**config.mk**
```make
export PLATFORM = asap7
export DESIGN_NAME = spi_master
export DESIGN_NICKNAME = d
export VERILOG_FILES = /design/src/rtl/spi_master.sv
export SDC_FILE = /design/constraint.sdc
export NUM_CORES = 1
export LEC_CHECK = 0
export ABC_AREA = 0
export BUFFER_PORTS_ARGS = -buffer_cell BUFx2_ASAP7_75t_R
export CORE_MARGIN = 1.5
export CORE_UTILIZATION = 37
export CORNER = BC
export DETAILED_ROUTE_END_ITERATION = 8
export PLACE_DENSITY = 0.62
export RECOVER_POWER = 50
export SYNTH_ARGS = -nofsm -noshare
export SYNTH_HDL_FRONTEND = slang
export SYNTH_SLANG_ARGS = --single-unit
```
**constraint.sdc**
```tcl
# times in ps, capacitances in fF
create_clock -name clk -period 180 [get_ports clk]
set_input_delay 54 -clock clk [delete_from_list [all_inputs] [get_ports clk]]
set_output_delay 54 -clock clk [all_outputs]
set_load 1 [all_outputs]
```
**src/rtl/spi_master.sv**
```systemverilog
// -----------------------------------------------------------------------------
// spi_master
//   Free-running SPI mode-0 transmit master. After reset release it waits
//   IDLE_CYCLES clocks with chip select high. It then latches dataIn and shifts
//   the word out MSB-first, one bit per sclk period. Frames repeat
//   back-to-back with no handshake.
//
// Parameters
//   DATA_WIDTH   bits per frame
//   SCLK_HALF    spi_sclk half-period in clk cycles (>=1)
//   IDLE_CYCLES  clocks spi_CS stays high between frames (>=1)
//
// Ports
//   clk       in   system clock, rising edge
//   reset     in   synchronous, active-low reset
//   dataIn    in   word to transmit, sampled only on the frame-load edge
//   spi_CS    out  chip select, active low
//   spi_sclk  out  serial clock, idles low
//   spiData   out  serial data (MOSI), MSB first
//   counter   out  sclk rising edges so far in the current frame (0..DATA_WIDTH)
// -----------------------------------------------------------------------------
module spi_master #(
    parameter int DATA_WIDTH  = 16,
    parameter int SCLK_HALF   = 1,
    parameter int IDLE_CYCLES = 2
) (
    input  logic                              clk,
    input  logic                              reset,
    input  logic [DATA_WIDTH-1:0]             dataIn,
    output logic                              spi_CS,
    output logic                              spi_sclk,
    output logic                              spiData,
    output logic [$clog2(DATA_WIDTH+1)-1:0]   counter
);

    localparam int CNT_W  = $clog2(DATA_WIDTH + 1);
    localparam int IDLE_W = (IDLE_CYCLES > 1) ? $clog2(IDLE_CYCLES) : 1;
    localparam int HALF_W = (SCLK_HALF > 1) ? $clog2(SCLK_HALF) : 1;

    localparam logic [IDLE_W-1:0] IDLE_LAST = IDLE_W'(IDLE_CYCLES - 1);
    localparam logic [HALF_W-1:0] HALF_LAST = HALF_W'(SCLK_HALF - 1);
    localparam logic [CNT_W-1:0]  CNT_FULL  = CNT_W'(DATA_WIDTH);

    typedef enum logic {
        ST_IDLE  = 1'b0,
        ST_SHIFT = 1'b1
    } state_t;

    state_t                r_state,    w_state;
    logic [IDLE_W-1:0]     r_idle_cnt, w_idle_cnt;
    logic [HALF_W-1:0]     r_half_cnt, w_half_cnt;
    logic [DATA_WIDTH-1:0] r_shreg,    w_shreg;
    logic                  r_cs,       w_cs;
    logic                  r_sclk,     w_sclk;
    logic                  r_data,     w_data;
    logic [CNT_W-1:0]      r_counter,  w_counter;
    logic [DATA_WIDTH-1:0] w_shift;

    // The MSB of the shift register always mirrors spiData while shifting, so
    // the next bit to drive is the MSB of the left-shifted word.
    assign w_shift = r_shreg << 1;

    always_comb begin
        w_state    = r_state;
        w_idle_cnt = r_idle_cnt;
        w_half_cnt = r_half_cnt;
        w_shreg    = r_shreg;
        w_cs       = r_cs;
        w_sclk     = r_sclk;
        w_data     = r_data;
        w_counter  = r_counter;

        case (r_state)
            ST_IDLE: begin
                if (r_idle_cnt == IDLE_LAST) begin
                    // Frame load: word is captured here and nowhere else.
                    w_idle_cnt = '0;
                    w_half_cnt = '0;
                    w_shreg    = dataIn;
                    w_cs       = 1'b0;
                    w_data     = dataIn[DATA_WIDTH-1];
                    w_counter  = '0;
                    w_state    = ST_SHIFT;
                end else begin
                    w_idle_cnt = r_idle_cnt + 1'b1;
                end
            end

            ST_SHIFT: begin
                if (r_half_cnt == HALF_LAST) begin
                    w_half_cnt = '0;
                    if (!r_sclk) begin
                        // Rising edge: slave samples; data held.
                        w_sclk = 1'b1;
                        if (r_counter < CNT_FULL) begin
                            w_counter = r_counter + 1'b1;
                        end
                    end else begin
                        w_sclk = 1'b0;
                        if (r_counter < CNT_FULL) begin
                            w_shreg = w_shift;
                            w_data  = w_shift[DATA_WIDTH-1];
                        end else begin
                            // Last falling edge: close the frame, counter holds.
                            w_cs    = 1'b1;
                            w_data  = 1'b0;
                            w_state = ST_IDLE;
                        end
                    end
                end else begin
                    w_half_cnt = r_half_cnt + 1'b1;
                end
            end

            default: begin
                w_state = ST_IDLE;
            end
        endcase
    end

    always_ff @(posedge clk) begin
        if (!reset) begin
            r_state    <= ST_IDLE;
            r_idle_cnt <= '0;
            r_half_cnt <= '0;
            r_shreg    <= '0;
            r_cs       <= 1'b1;
            r_sclk     <= 1'b0;
            r_data     <= 1'b0;
            r_counter  <= '0;
        end else begin
            r_state    <= w_state;
            r_idle_cnt <= w_idle_cnt;
            r_half_cnt <= w_half_cnt;
            r_shreg    <= w_shreg;
            r_cs       <= w_cs;
            r_sclk     <= w_sclk;
            r_data     <= w_data;
            r_counter  <= w_counter;
        end
    end

    assign spi_CS   = r_cs;
    assign spi_sclk = r_sclk;
    assign spiData  = r_data;
    assign counter  = r_counter;

endmodule

```
# Word-level counts from Yosys, hierarchy flattened
# Index checks and enable logic that the tools add are counted.
[totals] reg_bits=26 out_inout_bits=8 word_cells=54
[classes] n_addsub=3 magnitude_cmp=1 eq_ne=6 n_mux=29 bitwise_logic=2 reduce_logical=5
[op_table] cell="15-bit two-way mux" n=4
[op_table] cell="15-bit one-hot mux with 2 select lines" n=1
[op_table] cell="5-bit two-way mux" n=4
[op_table] cell="1-bit two-way mux" n=15
[op_table] cell="4-bit AND reduction" n=3
[op_table] cell="5-bit one-hot mux with 2 select lines" n=1
[op_table] cell="2-bit != test (second input constant)" n=4
[op_table] cell="1-bit one-hot mux with 2 select lines" n=4
[op_table] cell="5-bit by 1-bit adder with 5-bit output (second input constant)" n=1
[op_table] cell="5-bit less-than comparator (second input constant)" n=1
[op_table] cell="2-bit by 1-bit != test with 1-bit output (second input constant)" n=2
[op_table] cell="3-bit AND reduction" n=1
[op_table] cell="1-bit adder (second input constant)" n=2
[op_table] cell="1-bit NOT" n=2
[op_table] cell="2-bit AND reduction" n=1

# Depth between registers and ports, before layout
# Gate-level depths: netlist of run 1.
[depth] word_depth=5 ltp_mapped=6 depth_no_buf=4

# Least setup slack after synthesis of run 1
# Ideal clock, no wire load.
[synth_path] kind="reg2reg" from="register r_sclk (netlist: spi_sclk)" to="register r_shreg[0]" t_arrival_ps=137.6 required_ps=165.0 path_slack_ps=27.4 path_stages_with_launch=6 synth_period_minus_slack_ps=152.6 path_cell_list="DFFHQNx1 NOR2x2 AOI22x1 BUFx6f AO32x1 AND2x2"
[synth_via] elab_chain_cells=2
[synth_lines] element="from (decl)" line_no="54" source="logic r_sclk, w_sclk;"
[synth_lines] element="from (signal assigned)" line_no="137" source="r_sclk <= w_sclk;"
[synth_lines] element="2-bit by 1-bit != test with 1-bit output (no source line)"
[synth_lines] element="4-bit AND reduction (no source line)"
[synth_lines] element="to (signal assigned)" line_no="135" source="r_shreg <= w_shreg;"
[synth_lines] element="to (decl)" line_no="52" source="logic [DATA_WIDTH-1:0] r_shreg, w_shreg;"
# No other way between the ends.
# A chain may end at the register's enable or synchronous reset.

# Worst setup path in the final report of run 1
[layout_path] from="register r_counter[0] (netlist: counter[0])" to="output port counter[0]"
[layout_rtl] element="from (decl)" line_no="56" source="logic [CNT_W-1:0] r_counter, w_counter;"
[layout_rtl] element="from (signal assigned)" line_no="139" source="r_counter <= w_counter;"
[layout_rtl] element="to (decl)" line_no="33" source="output logic [$clog2(DATA_WIDTH+1)-1:0] counter"
# No word-level cell between the ends.

==> results of run 1 <==
[sequential cells by signal (all words and copies together) (netlist names)]
| register | cells |
|---|---|
| r_shreg | 15 |
| counter | 5 |
| r_idle_cnt | 1 |
| r_state | 1 |
| spiData | 1 |
| spi_CS | 1 |
| spi_sclk | 1 |
[report_power, final]
group | total [mW] | internal (mW) | switching [mW]
Sequential | 0.270 | 0.248 | 0.0219
Clock | 0.165 | 0.0970 | 0.0684
Combinational | 0.144 | 0.0760 | 0.0678
Total | 0.579 | 0.421 | 0.158
[cells in the mapped netlist (2+ instances only)]
cell type	instances
AND2x2	5
OA21x2	6
DFFHQNx1	25
BUFx4f	2
OAI21x1	4
INVx1	9
AO21x1	15
OA211x2	15
NAND2x1	18
AND3x1	2
INVx2	2
NOR2x1	13
OR3x1	3
BUFx6f	4
BUFx2	3
AND3x2	2
[how the worst min path moves through the flow]
| stage | startpoint | endpoint | slack [ps] | depth (start not counted) |
|---|---|---|---|---|
| floorplan | r_idle_cnt$_SDFFE_PN0N_ | r_idle_cnt$_SDFFE_PN0N_ | 45 | 2 |
| global placement | r_idle_cnt$_SDFFE_PN0N_ | r_idle_cnt$_SDFFE_PN0N_ | 47 | 2 |
| detailed placement | r_idle_cnt$_SDFFE_PN0N_ | r_idle_cnt$_SDFFE_PN0N_ | 47 | 2 |
| CTS | reset | spi_CS$_SDFFE_PN1P_ | 41 | 2 |
| global route | reset | spi_CS$_SDFFE_PN1P_ | 41 | 2 |
| finish | reset | spi_CS$_SDFFE_PN1P_ | 41 | 2 |
[worst register-to-register path: stages (launching register included)]
cell      delay, ps
DFFHQNx1         53
BUFx2            20
NOR2x1           14
AOI22x1          16
BUFx3            27
AND2x2           21
OA21x2           15
[timing repair]
item	in CTS	in global routing
endpoints found under the setup margin	2	2
setup buffers	0	4
pin swaps	0	0
gates resized for setup	2	1
hold buffers	0	0
[kinds of logic after synthesis]
logic type / count (synthesis) / synth area share (%)
simple gates: 48 / 24.2
buf+inv: 22 / 10.4
xor+xnor: 1 / 0.886
flops: 25 / 40.3
compound gates: 42 / 24.3
[final cells by class]
class	instances	area, sq um
sequential	25	7.30
inverter	12	0.583
clock buffer	4	0.656
tap	50	1.46
fill	254	25.6
timing repair buffer	33	2.57
multi-input combinational	91	8.88
[metal layers]
layer	GRT usage, %	vias up
M3	7.47	55
M1	-	521
M5	1.39	0
M7	0	-
M2	8.55	647
M4	2.37	12
M6	0	0
==> metrics.md, run 1 <==
| Metric | Value |
|---|---|
| Std cell rows | 25 |
| Setup TNS | 0 ps |
| Crit-path cells | INVx1, BUFx2 |
| Delay-heaviest family, CP | flip-flops |
| WP buf/inv | 2 |
| Starting density of the core | 38.5% |
| Synth Warn # | 1 |
| Wire length on M3 | 146 um |
| Register area share after synthesis | 40.3% |
| LEAKAGE | 12.8 nW |
| IO Port Bufs | 25 |
| Required @ worst endpoint | 126 ps |
| Post-route setup slack | 4.92 ps |
| Yosys reg bits | 25 |
| Final instance area | 21.4 sq um |
| Worst setup path end | counter[0] |
| Critical R2R Launch | spi_sclk$_SDFFE_PN0P_ |
| Post-Syn Area | 18.1 sq um |
| Slew HR | 81.0% |
| CTS sink cnt | 25 |
| DP Worst Slack | 16.9 ps |
| Slew Limit Fails | 0 |
| Maximum vdd drop | 0.00619 V |
| DR top layer | M5 |
| H-tree Lvls | 1 |
| Largest stage delay, worst path | 50 ps |
| HP Class | in2reg |
| Commonest non-fill, non-tap cell in the layout | BUFx2 |
| Critical path depth | 2 |
| R2r endpoint | r_shreg[12]$_SDFFE_PN0P_ |
| Die span in y | 10.0 um |
| Reg clk slew, reported paths | 34 ps |
| Latest clock arrival within the worst-skew pair | 37 ps |
| Critical Path AT | 121 ps |
| N_diodes | 0 |
| Syn_nets | 156 |
| RSZ-0062 raised after global routing | false |
| Post-layout util | 45.6% |
| GP Congestion | 0.486 |
| Vias | 1235 |
| Die Area | 99.9 sq um |
| M2 wire length | 130 um |
| Max Buffers Root-to-Sink | 2 |
| Syn_area_per_cell | 0.131 sq um |
| Synth area leaders | DFFHQNx1, OA211x2, NAND2x1 |
| Final Setup Violations | 0 |
| TritonCTS Buffers | 3 |
| Outcome | finished, final reports clean |
| Cells after synthesis | 138 |
| DR WL M4 | 26 um |
| Worst setup EP type | output port |
| Clock Skew | 2.48 ps |
| Final hold slack | 41.2 ps |
| Vias in the first global route | 1207 |
| Library cells used by synthesis | 26 |
| Power Dens Cells | 27000 mW/mm^2 |
| Max_cap viols | 0 |
| Hold Vio Cnt, Final | 0 |
| Core area | 47.0 sq um |
| Placed instance count | 207 |
| Layout Cells excl Fill | 215 |
| Pin count of the biggest net entering global routing | 29 |
| CTS tree | built |
| Synth Flop Type | DFFHQNx1 |
| Total gr overflow | 0 |
| Slowest stage cell, crit path | DFFHQNx1 |
| Tcrit/Tclk final | 97.3% |
| Crit path kind | reg2out |
| # IOs | 26 |
| Max Freq | 5710 MHz |
| Reg2reg path depth | 6 |
| DRC Markers | 0 |
| Ys async rst share | 0% |
| CP startpoint | counter[0]$_SDFFE_PN0P_ |
| Worst setup SP type | register |
| Maximum fanout along the worst path | 4 |
| Final wirelength | 318 um |
| Synth top area share | 40.3% |
| DP Wirelength | 230 um |
| Layout cell share with drive strength beyond 1 | 43.0% |
| Syn-to-layout area delta | 18.4% |
| Initial drt markers | 18 |
| Die Span X | 10.0 um |
| Final critical-path required period | 175 ps |
| Clk root buf | BUFx2 |
| First-pass GRT wire length | 527 um |
| Area leader, netlist | DFFHQNx1 |
| Number of routed nets with antenna violations | 0 |
| # nets final | 184 |
| R2r setup slk | 7 ps |
| Avg Vias per Cell | 5.74 |
| All-Layer GR Usage | 4.05% |
| Wire per inst | 1.48 um |
| First-pass DRT Iterations | 3 |
| Pwr Total | 0.579 mW |
| Worst-margin pin slew | 60.7 ps |
| Post-DP Area | 20.5 sq um |
| Commonest cells after routing, fill and taps aside | BUFx2, DFFHQNx1, NAND2x1, AO21x1, OA211x2 |
Note: power is estimated with default switching activity, not from simulation.
==> inputs of run 2 (changes only) <==
Settings changed: CORE_UTILIZATION 37 to 45, PLACE_DENSITY 0.62 to 0.72, RECOVER_POWER 50 to 100, SLEW_MARGIN set to 20.
==> run 2 against run 1 <==
  * Sequential power barely moved
  * Sequential share of layout area rose by 0.35 points
  * Combinational power rose by 5%
  * Clock power fell by 43%
  * Critical path depth did not move
  * Register-to-register slack barely moved
  * Cell area fell by 1.0%
  * Clock skew rose by 0.60 ps
  * Largest power group unchanged
==> metrics.md, run 2 (synthesis gave the netlist of run 1 again) <==
| Metric | Value |
|---|---|
| Outcome | finished, final reports clean |
| Worst-margin pin slew | 60.6 ps (-0.117 ps) |
| Post-route setup slack | 4.60 ps (-0.326 ps) |
| First-pass DRT Iterations | 2 (-1) |
| Commonest non-fill, non-tap cell in the layout | BUFx2 |
| Worst setup SP type | register |
| Crit-path cells | INVx1, BUFx2 |
| Reg with most FFs | r_shreg |
| Worst setup EP type | output port |
| Filler cell count | 199 (-22%) |
| Crit path kind | reg2out |
| Final wirelength | 318 um (unchanged) |
| Required @ worst endpoint | 126 ps (about the same) |
| Starting density of the core | 46.2% (+7.6 points) |
| # IOs | 26 (unchanged) |
| Initial drt markers | 38 (+20) |
| Largest stage delay, worst path | 50 ps (about the same) |
| Layout cell share with drive strength beyond 1 | 44.0% (+0.95 points) |
| Clk root buf | BUFx2 |
| IO Port Bufs | 25 (unchanged) |
| LEAKAGE | 12.7 nW (-0.78%) |
| Critical Path AT | 121 ps (about the same) |
| Latest clock arrival within the worst-skew pair | 36 ps (about the same) |
| Pin count of the biggest net entering global routing | 26 (-10%) |
| Final critical-path required period | 175 ps (+0.326 ps) |
| Max Buffers Root-to-Sink | 2 (unchanged) |
| Slowest stage cell, crit path | DFFHQNx1 |
| Slew Limit Fails | 0 (unchanged) |
| Maximum vdd drop | 0.00640 V (+3.3%) |
| HP Class | in2reg |
| CTS tree | built |
| Die Span X | 9.34 um (-6.5%) |
| Final Setup Violations | 0 (unchanged) |
| N_diodes | 0 (unchanged) |
| RSZ-0062 raised after global routing | false |
| Post-layout util | 54.1% (+8.5 points) |
| Vias in the first global route | 1238 (+2.6%) |
| Hold Vio Cnt, Final | 0 (unchanged) |
| # nets final | 185 (+0.54%) |
| First-pass GRT wire length | 525 um (-0.38%) |
| Slew HR | 81.1% (about the same) |
| Tcrit/Tclk final | 97.4% (+0.18 points) |
| Max Freq | 5700 MHz (-0.19%) |
| Reg clk slew, reported paths | 30 ps (-4 ps) |
| Max FFs per register | 15 (unchanged) |
| TritonCTS Buffers | 3 (unchanged) |
| Syn-to-layout area delta | 17.2% |
| Commonest cells after routing, fill and taps aside | BUFx2, DFFHQNx1, NAND2x1, AO21x1, OA211x2 |
| Vias | 1252 (+1.4%) |
| DP Worst Slack | 6.60 ps (-10.3 ps) |
| Clock Skew | 3.08 ps (+0.598 ps) |
| All-Layer GR Usage | 4.52% (+0.47 points) |
| DP Wirelength | 241 um (+4.8%) |
| Maximum fanout along the worst path | 4 (unchanged) |
| Die Area | 87.3 sq um (-13%) |
| GP Congestion | 0.483 (-0.64%) |
| Avg Vias per Cell | 5.91 (+2.8%) |
| H-tree Lvls | 1 (unchanged) |
| Die span in y | 9.34 um (-6.5%) |
| Power Dens Cells | 24200 mW/mm^2 (-10%) |
| Core area | 39.2 sq um (-17%) |
| CTS sink cnt | 25 (unchanged) |
| Wire per inst | 1.50 um (+1.4%) |
| Total gr overflow | 0 (unchanged) |
| Cts hold-fix bufs | 0 (unchanged) |
| Number of routed nets with antenna violations | 0 (unchanged) |
| Setup TNS | 0 ps (unchanged) |
| DRC Markers | 0 (unchanged) |
| Std cell rows | 23 (-8.0%) |
| Max_cap viols | 0 (unchanged) |
-- run 2: metal layers --
layer / wire length, um / GRT usage, % / up-vias
M7: 0 / 0 / -
M2: 129 / 9.70 / 646
M3: 145 / 8.38 / 65
M1: - / - / 523
M5: 21 / 2.56 / 0
M4: 22 / 1.54 / 18
M6: 0 / 0 / 0
-- run 2: worst paths after layout --
check / cells past startpoint / slack, ps / end / start
max reg2reg: 5 / 7 / spiData$_SDFFE_PN0P_ / r_state$_SDFF_PN0_
max: 2 / 5 / counter[0] / counter[0]$_SDFFE_PN0P_
min: 2 / 44 / spi_CS$_SDFFE_PN1P_ / reset
min reg2reg: 2 / 47 / spiData$_SDFFE_PN0P_ / spiData$_SDFFE_PN0P_
-- run 2: final cells by class --
cell class	count	area, sq um	share of cell area, %
Timing Repair Buffer	34	2.77	13.0
Tap cell	46	1.34	6.32
Multi-Input combinational cell	91	8.94	42.1
Sequential cell	25	7.30	34.4
Inverter	12	0.583	2.75
Clock buffer	4	0.292	1.37
-- run 2: report_power, final --
group | leakage (nW) | internal (mW) | switching (mW) | total (mW)
clock network | 0.174 | 0.0299 | 0.0633 | 0.0933
registers | 4.08 | 0.248 | 0.0211 | 0.269
logic | 8.44 | 0.0801 | 0.0707 | 0.151
-- run 2: worst max-delay path: cells and delay by family, from the launching register on --
kind     cells  cell delay [ps]
flops        1               50
buf+inv      2               35
-- run 2: per-stage QoR --
stage	hold WS, ps	cells	total power [mW]	area, sq um
after floorplan	45.2	138	0.409	18.1
final	44.0	212	0.513	21.2
after CTS	41.7	210	0.517	21.1
after global routing	43.9	212	0.528	21.2
after global placement	46.7	205	0.424	20.7
after detailed placement	46.5	205	0.427	20.7
-- run 2: timing repair --
action                                  CTS  global route
endpoints found under the setup margin    2             1
gates resized for setup                   1             0
setup buffers                             1             2
==> inputs of run 3 (changes only) <==
Settings changed: ABC_CLOCK_PERIOD_IN_PS set to 210, GPL_ROUTABILITY_DRIVEN set to 0.
Clock period 180 ps to 210 ps, I/O delays scaled along.
==> run 3 against run 2 <==
  * Combinational power shrank 23%
  * Flip-flop and latch count did not move
  * Sequential share of layout area is 1.1 points higher
  * Largest cell class unchanged
==> metrics.md, run 3 (synthesis gave the netlist of run 1 again) <==
| Metric | Value |
|---|---|
| Number of routed nets with antenna violations | 0 (unchanged) |
| Critical Path AT | 130 ps (+8 ps) |
| Maximum fanout along the worst path | 5 (+1) |
| IO Port Bufs | 25 (unchanged) |
| Wire per inst | 1.42 um (-5.2%) |
| Slowest stage cell, crit path | DFFHQNx1 |
| Die Span X | 9.34 um (unchanged) |
| Die Area | 87.3 sq um (unchanged) |
| Max FFs per register | 15 (unchanged) |
| Slew HR | 79.2% (-1.9 points) |
| Commonest cells after routing, fill and taps aside | BUFx2, DFFHQNx1, NAND2x1, AO21x1, OA211x2 |
| Final critical-path required period | 193 ps |
| RSZ-0062 raised after global routing | false |
| Commonest non-fill, non-tap cell in the layout | BUFx2 |
| LEAKAGE | 11.7 nW (-8.0%) |
| Layout cell share with drive strength beyond 1 | 40.6% (-3.4 points) |
| Largest stage delay, worst path | 56 ps (+6 ps) |
| Vias | 1223 (-2.3%) |
| # nets final | 179 (-3.2%) |
| Total gr overflow | 0 (unchanged) |
| TritonCTS Buffers | 3 (unchanged) |
| Max Freq | 5190 MHz |
| CTS sink cnt | 25 (unchanged) |
| First-pass GRT wire length | 505 um (-3.8%) |
| Tcrit/Tclk final | 91.7% |
| Clock Skew | 2.59 ps (-0.483 ps) |
| Worst-margin pin slew | 66.7 ps (+6.11 ps) |
| Reg with most FFs | r_shreg |
| Setup TNS | 0 ps (unchanged) |
| Worst setup EP type | output port |
| Syn-to-layout area delta | 13.4% |
| Die span in y | 9.34 um (unchanged) |
| Final wirelength | 293 um (-7.9%) |
| DP Wirelength | 215 um (-11%) |
| DRC Markers | 0 (unchanged) |
| Vias in the first global route | 1163 (-6.1%) |
| First-pass DRT Iterations | 2 (unchanged) |
| Outcome | finished, final reports clean |
| CTS tree | built |
| # IOs | 26 (unchanged) |
| Maximum vdd drop | 0.00572 V (-11%) |
| Max Buffers Root-to-Sink | 2 (unchanged) |
| Reg clk slew, reported paths | 29 ps (about the same) |
| Pin count of the biggest net entering global routing | 30 (+15%) |
| Resize count post-CTS | 0 (-1) |
| Cts hold-fix bufs | 0 (unchanged) |
| Final Setup Violations | 0 (unchanged) |
| Max_cap viols | 0 (unchanged) |
| Latest clock arrival within the worst-skew pair | 36 ps (about the same) |
| Hold Vio Cnt, Final | 0 (unchanged) |
| HP Class | reg2reg |
| Power Dens Cells | 20800 mW/mm^2 (-14%) |
| Crit path kind | reg2out |
| H-tree Lvls | 1 (unchanged) |
| Setup bufs post-CTS | 0 (-1) |
| Starting density of the core | 46.2% (unchanged) |
| Crit-path cells | INVx1, BUFx2 |
| Worst setup SP type | register |
| Slew Limit Fails | 0 (unchanged) |
| Core area | 39.2 sq um (unchanged) |
| All-Layer GR Usage | 4.32% (-0.19 points) |
| Final hold slack | 47.6 ps (+3.61 ps) |
| Initial drt markers | 39 (+2.6%) |
| Avg Vias per Cell | 5.94 (+0.53%) |
| N_diodes | 0 (unchanged) |
| Std cell rows | 23 (unchanged) |
| Required @ worst endpoint | 147 ps (+21 ps) |
| Clk root buf | BUFx2 |
[run 3: worst paths after layout]
kind / startpoint / endpoint / slack (ps) / depth (start not counted)
setup / recovery: spi_sclk$_SDFFE_PN0P_ / spi_sclk / 17 / 2
hold / removal: r_idle_cnt$_SDFFE_PN0N_ / r_idle_cnt$_SDFFE_PN0N_ / 48 / 2
setup reg to reg: r_state$_SDFF_PN0_ / r_shreg[0]$_SDFFE_PN0P_ / 32 / 5
hold reg to reg: r_idle_cnt$_SDFFE_PN0N_ / r_idle_cnt$_SDFFE_PN0N_ / 48 / 2
[run 3: layer usage]
layer  routed length [um]  part of all wire [%]  track usage (%)  vias to the layer above
M4                     22                   7.5             1.44                       21
M5                     22                   7.5             2.61                        0
M6                      0                     0                0                        0
M2                    117                    40             9.58                      635
M1                      -                     -                -                      511
M3                    130                    44             7.66                       56
M7                      0                     0                0                        -
[run 3: where the power goes]
part | leakage, nW | total (mW) | switching (mW) | internal, mW
clock | 0.174 | 0.0784 | 0.0528 | 0.0256
sequential | 4.03 | 0.233 | 0.0205 | 0.212
combinational | 7.47 | 0.117 | 0.0550 | 0.0619
total | 11.7 | 0.428 | 0.128 | 0.300
[run 3: metrics by stage]
stage / power [mW] / instance area (sq um) / cells / utilization, % / worst slack, ps
5_1_grt: 0.444 / 20.5 / 206 / 52.4 / 11.2
4_1_cts: 0.432 / 20.6 / 206 / 52.5 / 20.1
3_5_place_dp: 0.358 / 20.3 / 202 / 51.7 / 32.2
3_3_place_gp: 0.356 / 20.3 / 202 / 51.7 / 34.4
6_report: 0.428 / 20.5 / 206 / 52.4 / 17.4
2_1_floorplan: 0.351 / 18.1 / 138 / - / 57.4
[run 3: final cells by class]
cell class	instances	area (sq um)
multi-input cells	91	8.94
fillers	221	18.7
clock buffers	4	0.292
well taps	46	1.34
inverters	12	0.569
repair buffers	28	2.11
flip-flops and latches	25	7.29
[run 3: critical path, delay by kind of cell (launching register included)]
family	cells	cell delay (ps)
buffers and inverters	2	37
flip-flops	1	56
